===== config.mk =====
export PLATFORM = asap7
export DESIGN_NAME = rtc_alarm_core
export DESIGN_NICKNAME = d
export VERILOG_FILES = /design/src/rtl/rtc_alarm_core.sv
export SDC_FILE = /design/constraint.sdc
export NUM_CORES = 1
export LEC_CHECK = 0
export BUFFER_PORTS_ARGS = -buffer_cell BUFx2_ASAP7_75t_R
export CAP_MARGIN = 15
export CORE_ASPECT_RATIO = 0.75
export CORE_MARGIN = 1.2
export CORE_UTILIZATION = 54
export CORNER = TC
export CTS_CLUSTER_DIAMETER = 50
export DETAILED_ROUTE_END_ITERATION = 10
export MAX_ROUTING_LAYER = M5
export PLACE_DENSITY = 0.8
export SKIP_LAST_GASP = 1
export SLEW_MARGIN = 20
export SYNTH_ARGS = -nofsm -noshare
export SYNTH_HDL_FRONTEND = slang
export SYNTH_SLANG_ARGS = --single-unit

===== constraint.sdc =====
# times in ps, capacitances in fF
create_clock -name clk -period 450 [get_ports clk]
set_input_delay 67.5 -clock clk [delete_from_list [all_inputs] [get_ports clk]]
set_output_delay 67.5 -clock clk [all_outputs]
set_load 2 [all_outputs]

===== src/rtl/rtc_alarm_core.sv =====
// Time-of-day core: 24 h BCD counters advanced by a 1 Hz enable. It has a 12/24 h display
// map, range-checked time and alarm loads, an auto-timeout alarm FSM and a midnight pulse.
module rtc_alarm_core #(
    parameter int ALARM_LEN = 60,
    parameter int RST_HH    = 0,
    parameter int RST_MM    = 0
) (
    input  logic       clk,
    input  logic       rst,
    input  logic       tick_1hz,
    input  logic       mode_12h,
    input  logic       set_en,
    input  logic [4:0] set_hh,
    input  logic [5:0] set_mm,
    input  logic [5:0] set_ss,
    input  logic       alarm_wr,
    input  logic [4:0] alarm_hh,
    input  logic [5:0] alarm_mm,
    input  logic       alarm_arm,
    input  logic       alarm_ack,
    output logic [3:0] h_tens,
    output logic [3:0] h_ones,
    output logic [3:0] m_tens,
    output logic [3:0] m_ones,
    output logic [3:0] s_tens,
    output logic [3:0] s_ones,
    output logic       pm,
    output logic       alarm_ring,
    output logic       set_err,
    output logic       day_tick
);

    localparam int CNT_W = $clog2(ALARM_LEN + 1);
    localparam logic [CNT_W-1:0] RING_LAST = CNT_W'(ALARM_LEN - 1);
    localparam logic [3:0] RST_HT = 4'(RST_HH / 10);
    localparam logic [3:0] RST_HO = 4'(RST_HH % 10);
    localparam logic [3:0] RST_MT = 4'(RST_MM / 10);
    localparam logic [3:0] RST_MO = 4'(RST_MM % 10);

    // Binary 0..63 to two BCD digits; the ones digit is exact in 4-bit modular arithmetic.
    function automatic logic [7:0] to_bcd(input logic [5:0] v);
        logic [3:0] t;
        if (v >= 6'd60)      t = 4'd6;
        else if (v >= 6'd50) t = 4'd5;
        else if (v >= 6'd40) t = 4'd4;
        else if (v >= 6'd30) t = 4'd3;
        else if (v >= 6'd20) t = 4'd2;
        else if (v >= 6'd10) t = 4'd1;
        else                 t = 4'd0;
        return {t, v[3:0] - (t * 4'd10)};
    endfunction

    typedef enum logic {IDLE, RING} alarm_state_t;

    alarm_state_t     state_reg;
    logic [CNT_W-1:0] ring_cnt_reg;

    // Index 0 = seconds, index 1 = minutes.
    logic [1:0][3:0] ms_tens_reg, ms_ones_reg;
    logic [1:0][3:0] ms_tens_next, ms_ones_next;
    logic [1:0]      at_max, stage_carry, ones_wrap;
    logic [3:0]      h_tens_reg, h_ones_reg, h_tens_next, h_ones_next;
    logic            hour_carry, day_wrap;

    logic [3:0] al_ht_reg, al_ho_reg, al_mt_reg, al_mo_reg;
    logic       set_err_reg, day_tick_reg;

    logic       set_ok, alarm_ok, eff_tick, match, trigger;
    logic [7:0] set_h_bcd, set_m_bcd, set_s_bcd, al_h_bcd, al_m_bcd;

    assign stage_carry = {at_max[0], 1'b1};
    assign hour_carry  = &at_max;

    genvar gi;
    generate
        for (gi = 0; gi < 2; gi++) begin : g_ms
            assign at_max[gi]    = (ms_ones_reg[gi] == 4'd9) && (ms_tens_reg[gi] == 4'd5);
            assign ones_wrap[gi] = stage_carry[gi] && (ms_ones_reg[gi] == 4'd9);
            assign ms_ones_next[gi] = !stage_carry[gi] ? ms_ones_reg[gi] :
                                      ones_wrap[gi]    ? 4'd0 : ms_ones_reg[gi] + 4'd1;
            assign ms_tens_next[gi] = !ones_wrap[gi] ? ms_tens_reg[gi] :
                                      at_max[gi]     ? 4'd0 : ms_tens_reg[gi] + 4'd1;
        end
    endgenerate

    always_comb begin
        h_tens_next = h_tens_reg;
        h_ones_next = h_ones_reg;
        if (hour_carry) begin
            if (h_tens_reg == 4'd2 && h_ones_reg == 4'd3) begin
                h_tens_next = 4'd0;
                h_ones_next = 4'd0;
            end else if (h_ones_reg == 4'd9) begin
                h_tens_next = h_tens_reg + 4'd1;
                h_ones_next = 4'd0;
            end else begin
                h_ones_next = h_ones_reg + 4'd1;
            end
        end
    end

    assign day_wrap = hour_carry && (h_tens_reg == 4'd2) && (h_ones_reg == 4'd3);

    assign set_ok    = (set_hh <= 5'd23) && (set_mm <= 6'd59) && (set_ss <= 6'd59);
    assign alarm_ok  = (alarm_hh <= 5'd23) && (alarm_mm <= 6'd59);
    assign set_h_bcd = to_bcd({1'b0, set_hh});
    assign set_m_bcd = to_bcd(set_mm);
    assign set_s_bcd = to_bcd(set_ss);
    assign al_h_bcd  = to_bcd({1'b0, alarm_hh});
    assign al_m_bcd  = to_bcd(alarm_mm);

    // A load takes the cycle, so a coincident tick neither advances time nor fires the alarm.
    assign eff_tick = tick_1hz && !set_en;
    assign match    = (ms_tens_next[0] == 4'd0) && (ms_ones_next[0] == 4'd0) &&
                      (ms_tens_next[1] == al_mt_reg) && (ms_ones_next[1] == al_mo_reg) &&
                      (h_tens_next == al_ht_reg) && (h_ones_next == al_ho_reg);
    assign trigger  = eff_tick && match && alarm_arm;

    always_ff @(posedge clk) begin
        if (rst) begin
            h_tens_reg   <= RST_HT;
            h_ones_reg   <= RST_HO;
            ms_tens_reg  <= {RST_MT, 4'd0};
            ms_ones_reg  <= {RST_MO, 4'd0};
            al_ht_reg    <= 4'd0;
            al_ho_reg    <= 4'd0;
            al_mt_reg    <= 4'd0;
            al_mo_reg    <= 4'd0;
            set_err_reg  <= 1'b0;
            day_tick_reg <= 1'b0;
            state_reg    <= IDLE;
            ring_cnt_reg <= '0;
        end else begin
            set_err_reg  <= (set_en && !set_ok) || (alarm_wr && !alarm_ok);
            day_tick_reg <= eff_tick && day_wrap;

            if (set_en) begin
                if (set_ok) begin
                    h_tens_reg  <= set_h_bcd[7:4];
                    h_ones_reg  <= set_h_bcd[3:0];
                    ms_tens_reg <= {set_m_bcd[7:4], set_s_bcd[7:4]};
                    ms_ones_reg <= {set_m_bcd[3:0], set_s_bcd[3:0]};
                end
            end else if (tick_1hz) begin
                h_tens_reg  <= h_tens_next;
                h_ones_reg  <= h_ones_next;
                ms_tens_reg <= ms_tens_next;
                ms_ones_reg <= ms_ones_next;
            end

            if (alarm_wr && alarm_ok) begin
                al_ht_reg <= al_h_bcd[7:4];
                al_ho_reg <= al_h_bcd[3:0];
                al_mt_reg <= al_m_bcd[7:4];
                al_mo_reg <= al_m_bcd[3:0];
            end

            case (state_reg)
                IDLE: begin
                    if (trigger && !alarm_ack) begin
                        state_reg    <= RING;
                        ring_cnt_reg <= '0;
                    end
                end
                RING: begin
                    if (alarm_ack || !alarm_arm) begin
                        state_reg <= IDLE;
                    end else if (eff_tick) begin
                        if (ring_cnt_reg == RING_LAST) begin
                            state_reg <= IDLE;
                        end else begin
                            ring_cnt_reg <= ring_cnt_reg + CNT_W'(1);
                        end
                    end
                end
                default: state_reg <= IDLE;
            endcase
        end
    end

    // 12 h display is a pure remap of the stored 24 h hour.
    logic [4:0] hour_bin;
    logic [7:0] disp_h, h_minus_12;

    assign hour_bin   = ({1'b0, h_tens_reg} * 5'd10) + {1'b0, h_ones_reg};
    assign h_minus_12 = to_bcd({1'b0, hour_bin - 5'd12});

    always_comb begin
        disp_h = {h_tens_reg, h_ones_reg};
        pm     = 1'b0;
        if (mode_12h) begin
            pm = (hour_bin >= 5'd12);
            if (hour_bin == 5'd0 || hour_bin == 5'd12) begin
                disp_h = 8'h12;
            end else if (hour_bin > 5'd12) begin
                disp_h = h_minus_12;
            end
        end
    end

    assign h_tens     = disp_h[7:4];
    assign h_ones     = disp_h[3:0];
    assign m_tens     = ms_tens_reg[1];
    assign m_ones     = ms_ones_reg[1];
    assign s_tens     = ms_tens_reg[0];
    assign s_ones     = ms_ones_reg[0];
    assign alarm_ring = (state_reg == RING);
    assign set_err    = set_err_reg;
    assign day_tick   = day_tick_reg;

endmodule


---- Word-level counts from Yosys, hierarchy flattened ----
Cells that the tools add are included.
operators by class
  eq/ne operators ......................... 18
  multiply operators ...................... 7
  reduce and logical (&&, ||, !) cells .... 37
  bitwise gates (word level) .............. 1
  order comparisons ....................... 34
  add/sub/neg operators ................... 15
  mux-type cells .......................... 66
operators with widths
  kind                 number
  $mux 4               19
  $mux 8               9
  $ge 6x6->1 const B   9
  $ge 6x5->1 const B   6
  $ge 5x5->1 const B   6
  $mux 3               9
  $add 4x1->4 const B  6
  $mul 4x3->3 const B  6
  $mux 2               12
  $mux 6               4
  $sub 4x4->4          6
  $logic_and 1x1->1    22
  $ge 5x4->1 const B   4
  $ge 6x4->1 const B   3
  $le 6x6->1 const B   3
  $eq 4x4->1           4
  $eq 4x4->1 const B   3
  $pmux 6 s2           1
  $mux 1               11
  $le 5x5->1 const B   2
  $eq 4x2->1 const B   2
  $eq 4x3->1 const B   2
  $logic_not 4->1      2
  $add 6x1->6 const B  1
  other kinds (16)     26
word-level totals
  word-level logic and storage cells ...... 192
  bits in registers ....................... 49
  output and inout bits ................... 28
  input bits .............................. 36

---- Longest topological paths before layout ----
Gate-level depths: netlist of the first run.
  depth in word-level cells ............... 15
  mapped depth ............................ 13
  depth with buffers taken out ............ 12

---- Worst setup path before layout of the first run ----
Ideal clock, no wire load.
  kind .................................... register -> output
  start ................................... register h_tens_reg[0]
  end ..................................... output h_ones[1]
  stages on the path, launching flop included .. 12
  data required time ...................... 382.5 ps
  buffers on the path ..................... 1
  arrival time ............................ 423.7 ps
  slack ................................... -41.2 ps
  cells stage by stage .................... DFFHQNx1 > BUFx2 > OR2x2 > FAx1 > INVx1 > FAx1 > AND2x2 > OR2x2 > AND2x2 > OA211x2 > OA21x2 > AOI21x1
on the way
  word-level cells in the longest chain between the ends .. 12
  elaborated cells between the ends (all ways) .. 18
  those cells by class .................... add/sub: 3; mul: 2; order compare: 4; eq/ne: 1; mux: 6; reduce/logical: 2
RTL lines
  what                    line  text
  start, declared         62    logic [3:0] h_tens_reg, h_ones_reg, h_tens_next, h_ones_next;
  start signal, assigned  139   h_tens_reg <= set_h_bcd[7:4];
  start signal, assigned  145   h_tens_reg <= h_tens_next;
  $mul 4x3->4 (*)         185   assign hour_bin = ({1'b0, h_tens_reg} * 5'd10) + {1'b0, h_ones_reg};
  $add 5x4->5 (*)         185
  $sub 5x4->5             186   assign h_minus_12 = to_bcd({1'b0, hour_bin - 5'd12});
  $ge 5x4->1              48    else if (v >= 6'd10) t = 4'd1;
  $mux 1                  48
  $mux 2                  47    else if (v >= 6'd20) t = 4'd2;
  $mux 2                  46    else if (v >= 6'd30) t = 4'd3;
  $mul 4x3->3             50    return {t, v[3:0] - (t * 4'd10)};
  $sub 4x4->4             50
  $mux 8                  195   end else if (hour_bin > 5'd12) begin
  $mux 8 (*)              193   if (hour_bin == 5'd0 || hour_bin == 5'd12) begin
  $mux 8 (*)              191   if (mode_12h) begin
  end, declared           22    output logic [3:0] h_ones,
Mark *: on every way between the ends. The rest lies on a longest branch, timed or not.

---- Final worst setup path of the first run ----
  start ................................... register h_ones_reg[1]
  end ..................................... output h_ones[1]
on the way
  word-level cells in the longest chain between the ends .. 11
  elaborated cells between the ends (all ways) .. 17
  those cells by class .................... add/sub: 3; mul: 1; order compare: 4; eq/ne: 1; mux: 6; reduce/logical: 2
RTL lines
  what                    line  text
  start, declared         62
  start signal, assigned  140   h_ones_reg <= set_h_bcd[3:0];
  start signal, assigned  146   h_ones_reg <= h_ones_next;
  $add 5x4->5             185
  $sub 5x4->5             186
  $ge 5x4->1              48
  $mux 1                  48
  $mux 2                  47
  $mux 2                  46
  $mul 4x3->3             50
  $sub 4x4->4             50
  $mux 8                  195
  $mux 8                  193
  $mux 8 (*)              191
Marked as above.

==> results of run 1 <==
logic make-up (layout without fill, tap and decap cells):
logic type,count (synthesis),count (layout),synth area share (%)
flops,46,46,21.2
buf+inv,107,198,9.81
xor+xnor,31,31,7.87
compound gates,172,172,30.7
simple gates,187,187,27.8
fa+ha+maj,10,10,2.65
layer usage:
metal / wire length, um / global-route usage [%] / vias to the layer above
M4: 130 / 1.68 / 39
M2: 587 / 23.9 / 2959
M1: - / - / 2141
M5: 36 / 2.14 / 0
M7: 0 / - / -
M6: 0 / - / 0
M3: 699 / 19.8 / 365
cells in the mapped netlist, types with 2 or more instances:
cell,n
OA211x2,28
NOR3x1,3
INVx1,69
BUFx6f,6
OR5x1,5
XNOR2x2,25
AOI221x1,2
AND4x2,3
XOR2x2,5
AND3x1,27
OA21x2,40
NOR2x1,28
AND5x1,6
FAx1,5
AOI21x1,9
AO32x1,17
AO21x1,46
OAI21x1,7
AO22x1,7
INVx2,5
OR4x1,11
AO221x1,4
AND2x2,32
BUFx2,25
AO211x2,3
DFFHQNx1,46
NAND2x1,21
OR4x2,4
AND4x1,12
AOI211x1,4
OR2x2,8
MAJx2,5
OAI22x1,2
OR3x1,24
what timing repair did:
| item | in CTS | in global routing |
|---|---|---|
| endpoints found under the setup margin | 12 | 12 |
| resized for setup | 10 | 7 |
| pin swaps | 8 | 4 |
| setup buffers | 2 | 6 |
final timing paths:
check                                        to  cells after the start
worst min-delay path               al_ho_reg[0]                      2
worst max-delay path                  h_ones[1]                     13
worst min register to register     al_ht_reg[0]                      1
worst max register to register  ring_cnt_reg[3]                      9
through the flow:
step | cell area [um^2] | setup TNS (ps)
4_1_cts | 72.4 | -453
5_1_grt | 73.5 | -601
6_report | 73.5 | -462
3_5_place_dp | 71.2 | -42.0
3_3_place_gp | 71.2 | -7.67
2_1_floorplan | 63.5 | -25.2
cell usage in the layout, fill, tap and decap left out, types with 3 or more instances in the layout:
master / n
INVx1: 69
AO32x1: 17
AND5x1: 5
XNOR2x2: 25
OAI21x1: 7
OA21x2: 40
AND4x1: 11
AND2x2: 31
BUFx3: 53
AO211x2: 3
AO221x1: 4
FAx1: 5
AND4x2: 4
XOR2x2: 5
BUFx4: 5
OA211x2: 28
MAJx2: 5
AOI21x1: 9
BUFx2: 57
OR5x1: 4
BUFx6f: 6
AO21x1: 46
NAND2x1: 21
NOR3x1: 3
AOI211x1: 4
OR3x1: 23
INVx2: 5
AO22x1: 7
OR4x1: 11
OR2x2: 8
DFFHQNx1: 46
AND3x1: 25
NOR2x1: 28
OR4x2: 4
layout make-up:
| cell class | instances | area [um^2] | share of cell area [%] |
|---|---|---|---|
| flip-flops and latches | 46 | 13.4 | 18.3 |
| multi-input cells | 400 | 44.2 | 60.2 |
| well taps | 68 | 1.98 | 2.70 |
| clock inverters | 2 | 0.190 | 0.258 |
| inverters | 74 | 3.31 | 4.50 |
| clock buffers | 6 | 0.714 | 0.972 |
| repair buffers | 116 | 9.67 | 13.2 |
power by group:
| part | total, uW | switching, uW | internal (uW) | leakage, uW |
|---|---|---|---|---|
| clock network | 75.9 | 43.8 | 32.1 | 0.00113 |
| registers | 136 | 6.83 | 129 | 0.0102 |
| logic | 133 | 64.1 | 69.0 | 0.0599 |
==> metrics.txt, run 1 <==
status=finished with violations; failing checks=negative setup slack; CTS H-tree lvls=2; fraction of layout cells with a size suffix above 1=between 40% and 50%; grt ovf=0; initial core utilization=a little under three fifths; die area=176 um^2; Tot GR Track Use=between 10% and 20%; peak supply drop=between 1.5 and 2 mV; R2R Path Start=m_tens[2]; Filler cells=580; post-synth top area share=a little over a fifth; Syn Nets=594; clk sink count=46; HP Start=alarm_hh[0]; pwr dens=roughly 4700 mW/mm^2; Critical path origin=h_ones_reg[1]; Routed Antenna Nets=0; Worst Setup End Kind=primary output; WP buf/inv=2; largest net degree at the start of global routing=30; ys async rst share=0%; routed vias=roughly 5,500; Synth warnings=1; post-route DRC violation count=0; Worst Setup Path Type=reg -> out; synthesized area=between 60 and 70 um^2; final core utilization=between 60 and 70%; slowest CP cell=DFFHQNx1; core area=roughly 110 um^2; max-capacitance violation count=0; Mapped Cells=about 550; Slew HR=between 50 and 60%; drt pass-1 iters=4; delay of the slowest critical-path stage=between 50 and 60 ps; Overall Power=roughly 350 uW; Final period util=117%; global-route wire length before repair=roughly 2300 um; vias in the first global route=5,078; DP Worst Slack=-9.63 ps; CTS root buf=BUFx4; nets=approximately 680; placed instance count=~700; Pleak=0.0713 uW; max FFs per register=6; final HPWL from detailed placement=between 1000 and 1500 um; Synth-to-Final Area Change=16.0%; dominant cells by area after synthesis=DFFHQNx1 21%, OA21x2 6.4%, AO21x1 6.4%, XNOR2x2 6.3%, OA211x2 5.2%; register area share after synthesis=a little over a fifth; biggest area consumer among synthesized cells=DFFHQNx1; RSZ-0062 raised after global routing=true; CTS Buffer Depth=2; Die W=between 10 and 15 um; Slew Limit Fails=0; setup ws final=-77.4 ps; Startpoint Class=flop; DRT iter0 DRCs=~140; Final Non-Filler Cells=712; Fin. Hold Viols=0; Wirelength per Cell=between 2 and 2.5 um; cts bufs inserted=5; Most Frequent Cell on Critical Path=XNOR2x2; crit-path max FO=6; CTS tree=done; number of distinct library cells after synthesis=43; final setup fails=8; total I/O pin count=between 60 and 70; Synth Flop Type=DFFHQNx1; die height=around 12 um; vias per inst=about 7.7; PortBufs=63; GP Congestion=between 0.6 and 0.7; Post-CTS Hold Buffers=0; worst slew pin tran=between 100 and 150 ps; WP data arrival=~460 ps; Post-Route WL=~1500 um; Syn Area/Cell=between 0.1 and 0.15 um^2; Yosys reg bits=between 40 and 50; row count=34; post-route minimum period=about 530 ps; R2R Setup Slk=roughly 6.7 ps; Worst-path clk slew=about 29 ps; WHS=between 30 and 40 ps; fmax=between 1.5 and 2 GHz; clk_skew=a little under 4 ps; diode count=0; Clock Latency Late Sink=59 ps; CP top delay family=XOR/XNOR gates; CP Cell Sequence=OR2x2 -> FAx1 -> INVx1 -> FAx1 -> XNOR2x2 -> XNOR2x2 -> XNOR2x2 -> OR2x2 -> AND2x4 -> OA211x2 -> OA21x2 -> AOI21x1 -> BUFx2; Worst EP required=383 ps; min-delay worst type=in -> reg
Note: power is estimated with default switching activity, not from simulation.
==> run 2, diff against run 1 <==
--- a/config.mk
+++ b/config.mk
@@ -14,7 +14,7 @@
 export CTS_CLUSTER_DIAMETER = 50
 export DETAILED_ROUTE_END_ITERATION = 10
 export MAX_ROUTING_LAYER = M5
-export PLACE_DENSITY = 0.8
+export PLACE_DENSITY = 0.85
 export SKIP_LAST_GASP = 1
 export SLEW_MARGIN = 20
 export SYNTH_ARGS = -nofsm -noshare
==> metrics.txt, run 2 (synthesis results as in run 1) <==
status=finished with violations; failing checks=negative setup slack; GP Congestion=0.653 (+0.72%); peak supply drop=1.63 mV (+8.8%); sequential share of power=40.9% (+1.5 points); NetSw=110 uW (-3.9%); global-route wire length before repair=2320 um (-0.17%); CTS tree=done; WHS=38.4 ps (+0.905 ps); grt ovf=0 (unchanged); R2R Path Start=m_tens[0]; worst r2r dst=ring_cnt_reg[1]; core area=114 um^2 (unchanged); row count=34 (unchanged); slowest CP cell=DFFHQNx1; fraction of layout cells with a size suffix above 1=44.4% (-1.1 points); HP Start=alarm_mm[0]; Worst EP required=383 ps (about the same); largest net degree at the start of global routing=30 (unchanged); PortBufs=63 (unchanged); most frequent cells in the layout=69 x INVx1, 60 x BUFx2, 48 x BUFx3, 46 x AO21x1, 46 x DFFHQNx1; clk sink count=46 (unchanged); Slew HR=59.6% (+0.094 points); die height=11.8 um (unchanged); min-delay worst type=in -> reg; Slew Limit Fails=0 (unchanged); Setup TNS=-439 ps (+23.6 ps); Most Frequent Cell on Critical Path=XNOR2x2; Synth-to-Final Area Change=13.9%; clk_skew=3.57 ps (-0.301 ps); hold depth=2 (unchanged); sw frac=33.1% (-0.15 points); Worst-path clk slew=27 ps (about the same); die area=176 um^2 (unchanged); Tot GR Track Use=12.8% (-0.096 points); M4 WL=150 um (+15%); Fin. Hold Viols=0 (unchanged); DRT iter0 DRCs=97 (-30%); Routed Antenna Nets=0 (unchanged); delay of the slowest critical-path stage=57 ps (about the same); CP Cell Sequence=OR2x2 -> FAx1 -> INVx1 -> FAx1 -> XNOR2x2 -> XNOR2x2 -> XNOR2x2 -> OR2x2 -> AND2x4 -> OA211x2 -> OA21x2 -> AOI21x1 -> BUFx2; drt pass-1 iters=4 (unchanged); final setup fails=12 (+4); internal power=223 uW (-3.3%); WP data arrival=457 ps (-2 ps); DR WL M3=671 um (-4.0%); commonest non-fill, non-tap cell in the layout=INVx1; Reg2Reg Depth=9 (unchanged); setup ws final=-74.9 ps (+2.47 ps); vias per inst=7.74 (about the same); Startpoint Class=flop; Final Non-Filler Cells=705 (-0.98%); Die W=14.9 um (unchanged); Clk pwr share=19.7% (-2.3 points); CTS Buffer Depth=2 (unchanged); nets=677 (-1.0%); diode count=0 (unchanged); wl on M2=551 um (-6.1%); Wirelength per Cell=2.01 um (-1.6%); placed instance count=693 (-0.43%); CTS H-tree lvls=2 (unchanged); CTS root buf=BUFx4; RSZ-0062 raised after global routing=true; total I/O pin count=64 (unchanged); R2R Setup Slk=-3 ps (-10 ps); initial core utilization=55.5% (unchanged); Clock Latency Late Sink=59 ps (about the same); Worst Setup Path Type=reg -> out; crit-path max FO=5 (-1); final core utilization=63.3% (-1.2 points); Critical path origin=h_tens_reg[0]; fmax=1.91 GHz (+0.47%); Pleak=0.0687 uW (-3.7%); vias in the first global route=5,048 (-0.59%); Final period util=117% (-0.55 points); Worst Setup End Kind=primary output; routed vias=5,454 (-0.91%); max FFs per register=6 (unchanged); final HPWL from detailed placement=1130 um (about the same); hold endpoint=al_mo_reg[0]; post-route DRC violation count=0 (unchanged); combinational share of power=39.4% (+0.8 points); max-capacitance violation count=0 (unchanged); pwr dens=4620 mW/mm^2 (-1.7%); Post-Route WL=1420 um (-2.5%); worst slew pin tran=129 ps (-0.302 ps); post-route minimum period=525 ps (-2.47 ps); cts bufs inserted=5 (unchanged)
==> run 2: cell types whose count changed in the layout (fill, tap and decap cells not counted), moves of 2 or more <==
cell and change:
BUFx6f -3, BUFx3 -5, AND3x4 -2, BUFx2 +3
AND3x1 +2
==> run 2: worst max path at each step <==
stage / slack [ps] / to / cells after the start
4_1_cts: -75 / h_ones[1] / 13
6_report: -75 / h_ones[1] / 13
2_1_floorplan: -25 / h_ones[1] / 11
3_3_place_gp: -3 / h_ones[1] / 13
5_1_grt: -89 / h_ones[1] / 13
3_5_place_dp: -11 / h_ones[1] / 13
==> run 2: layout make-up <==
type | instances | area, um^2
repair buffers | 109 | 8.86
well taps | 68 | 1.98
multi-input cells | 400 | 43.8
clock inverters | 1 | 0.0729
flip-flops and latches | 46 | 13.4
clock buffers | 7 | 0.656
fillers | 563 | 41.9
inverters | 74 | 3.31
==> run 2: layer usage <==
layer / GRT usage (%) / share of wire, %
M5: 2.36 / 3.0
M7: - / 0
M3: 19.3 / 47
M6: - / 0
M2: 23.8 / 39
M4: 1.88 / 11
==> run 2: power groups by stage <==
stage	Clock, uW	Combinational (uW)	Sequential [uW]
2_1_floorplan	0	101	141
3_3_place_gp	0	126	141
3_5_place_dp	0	128	141
4_1_cts	65.2	130	136
5_1_grt	68.1	137	137
6_report	65.6	131	136
==> run 2: repair_timing <==
action / CTS / global route
hold buffers: 0 / 0
pin swaps: 6 / 0
resized for setup: 9 / 3
endpoints found under the setup margin: 12 / 12
setup buffers: 2 / 2
==> run 2: stage by stage <==
step / setup slack [ps] / total power [uW] / area, um^2
final: -74.9 / 333 / 72.1
after floorplan: -25.2 / 242 / 63.5
after global routing: -88.8 / 342 / 72.1
after detailed placement: -10.9 / 269 / 70.7
after global placement: -3.14 / 267 / 70.7
after CTS: -75.4 / 331 / 71.9
==> run 2: worst max-delay path: cells and delay by family (launching register included) <==
kind	cells	cell delay [ps]
XOR/XNOR	3	111
AND/OR/NAND/NOR	3	77
AO/OA/AOI/OAI	3	65
flip-flops	1	57
adder cells (fa/ha/maj)	2	47
buffers and inverters	2	41
==> run 3, diff against run 2 <==
--- a/config.mk
+++ b/config.mk
@@ -5,16 +5,16 @@
 export SDC_FILE = /design/constraint.sdc
 export NUM_CORES = 1
 export LEC_CHECK = 0
-export BUFFER_PORTS_ARGS = -buffer_cell BUFx2_ASAP7_75t_R
 export CAP_MARGIN = 15
 export CORE_ASPECT_RATIO = 0.75
 export CORE_MARGIN = 1.2
-export CORE_UTILIZATION = 54
+export CORE_UTILIZATION = 60
 export CORNER = TC
 export CTS_CLUSTER_DIAMETER = 50
 export DETAILED_ROUTE_END_ITERATION = 10
+export DONT_BUFFER_PORTS = 1
 export MAX_ROUTING_LAYER = M5
-export PLACE_DENSITY = 0.85
+export PLACE_DENSITY = 0.83
 export SKIP_LAST_GASP = 1
 export SLEW_MARGIN = 20
 export SYNTH_ARGS = -nofsm -noshare
==> constraint.sdc (replaced) <==
# times in ps, capacitances in fF
create_clock -name clk -period 611 [get_ports clk]
set_input_delay 91.65 -clock clk [delete_from_list [all_inputs] [get_ports clk]]
set_output_delay 91.65 -clock clk [all_outputs]
set_load 2 [all_outputs]
==> metrics.txt, run 3 (synthesis results as in run 1) <==
RSZ-0062 raised after global routing=false; vias per inst=8.37 (+8.3%); pwr dens=3670 mW/mm^2 (-21%); Worst Setup Path Type=reg -> out; WP data arrival=489 ps (+31 ps); max-capacitance violation count=0 (unchanged); cts bufs inserted=5 (unchanged); nets=574 (-15%); grt ovf=0 (unchanged); CTS root buf=BUFx4; Worst Setup End Kind=primary output; Clk pwr share=23.7% (+4.0 points); fraction of layout cells with a size suffix above 1=33.1% (-11 points); Worst-path clk slew=30 ps (+3 ps); die height=11.3 um (-4.1%); Synth-to-Final Area Change=0.806%; PortBufs=0 (-100%); DR WL M3=628 um (-6.4%); min-delay worst type=in -> reg; internal power=159 uW (-29%); Final period util=approximately 95%; Worst EP required=519 ps (+137 ps); DP Worst Slack=62.5 ps (+73.4 ps); drt pass-1 iters=4 (unchanged); max FFs per register=6 (unchanged); Area after DPL=62.5 um^2 (-12%); wl on M2=471 um (-15%); commonest non-fill, non-tap cell in the layout=INVx1; total I/O pin count=64 (unchanged); post-route DRC violation count=0 (unchanged); clk sink count=46 (unchanged); fmax=around 1.7 GHz; setup ws final=30.6 ps (+105 ps); Tot GR Track Use=12.7% (-0.037 points); CTS resizes=0 (-9); placed instance count=587 (-15%); Slew Limit Fails=0 (unchanged); clk_skew=4.44 ps (+0.864 ps); final HPWL from detailed placement=1010 um (-10%); routed vias=5,008 (-8.2%); Slew HR=59.4% (-0.26 points); Startpoint Class=flop; CTS tree=done; post-route minimum period=between 500 and 600 ps; delay of the slowest critical-path stage=52 ps (-5 ps); final instance area=63.8 um^2 (-12%); CP Cell Sequence=BUFx3 -> OR2x2 -> FAx1 -> INVx1 -> FAx1 -> XNOR2x2 -> XNOR2x2 -> XNOR2x2 -> OR2x2 -> AND2x2 -> OA211x2 -> OA21x2 -> AOI21x1; die area=161 um^2 (-8.2%); sequential share of power=43.7% (+2.8 points); Post-Route WL=1330 um (-6.4%); most frequent cells in the layout=69 x INVx1, 46 x AO21x1, 46 x DFFHQNx1, 40 x OA21x2, 32 x AND2x2; GP Congestion=0.676 (+3.4%); WP buf/inv=2 (unchanged); initial core utilization=62.3% (+6.7 points); vias in the first global route=4,419 (-12%); worst slew pin tran=130 ps (+0.831 ps); final setup fails=0 (-12); Filler cells=523 (-7.1%); Final Non-Filler Cells=598 (-15%); row count=32 (-5.9%); status=finished clean; slowest CP cell=DFFHQNx1; Setup TNS=0 ps (+439 ps); sw frac=32.2% (-0.89 points); Wirelength per Cell=2.22 um (+10%); DRT iter0 DRCs=142 (+46%); CP top delay family=XOR/XNOR gates; global-route wire length before repair=2100 um (-9.8%); Die W=14.3 um (-4.3%); Overall Power=234 uW (-30%); core area=102 um^2 (-11%); crit-path max FO=10 (+5); CTS H-tree lvls=2 (unchanged); Most Frequent Cell on Critical Path=XNOR2x2; peak supply drop=1.30 mV (-21%); Clock Latency Late Sink=60 ps (about the same); Routed Antenna Nets=0 (unchanged); diode count=0 (unchanged); combinational share of power=32.6% (-6.8 points); M4 WL=180 um (+20%); CTS Buffer Depth=2 (unchanged); NetSw=75.4 uW (-32%); Pleak=0.0553 uW (-19%); largest net degree at the start of global routing=40 (+33%); Fin. Hold Viols=0 (unchanged)
run 3: cell types whose count changed in the layout (fill, tap and decap cells not counted), sizes merged:
| cell | previous run | this run |
|---|---|---|
| INV | 75 | 76 |
| BUF | 116 | 12 |
run 3: path summary, 6_finish.rpt:
path              cells after the start               to  slack, ps     startpoint
setup / recovery                     13        h_ones[1]         31  h_tens_reg[0]
hold / removal                        1       alarm_ring         21            rst
setup reg to reg                      9  ring_cnt_reg[1]        111      s_ones[1]
hold reg to reg                       1     al_ht_reg[0]         64   al_ht_reg[0]
run 3: timing repair:
item,CTS,global route
setup endpoints to repair,1,0
hold buffers,0,0
setup buffers,1,0
run 3: final cells by class:
cell class | count | area (um^2) | share of cell area (%)
multi-input combinational | 400 | 43.7 | 68.5
sequential | 46 | 13.4 | 21.0
inverter | 74 | 3.31 | 5.19
tap | 64 | 1.87 | 2.92
clock buffer | 6 | 0.714 | 1.12
timing repair buffer | 6 | 0.642 | 1.01
clock inverter | 2 | 0.190 | 0.297
run 3: per-stage QoR:
| step | hold WS [ps] | utilization [%] |
|---|---|---|
| 3_5_place_dp | 64.4 | 61.5 |
| 2_1_floorplan | 58.5 | - |
| 6_report | 21.4 | 62.8 |
| 3_3_place_gp | 65.9 | 61.5 |
| 4_1_cts | 20.0 | 62.5 |
| 5_1_grt | 18.0 | 62.8 |
run 3: layer usage:
metal  part of all wire [%]  track usage, %  vias up
M1                        -               -     1921
M2                       36            22.4     2651
M3                       47            19.3      384
M4                       14            3.55       52
M5                      3.4            2.12        0
M6                        0               -        0
M7                        0               -        -
run 3: power groups by stage:
stage	clock network, uW	registers [uW]	logic (uW)
final	55.3	102	76.3
after global routing	57.7	103	79.6
after CTS	55.4	102	75.4
after detailed placement	0	106	74.9
after global placement	0	106	74.1
after floorplan	0	104	73.9
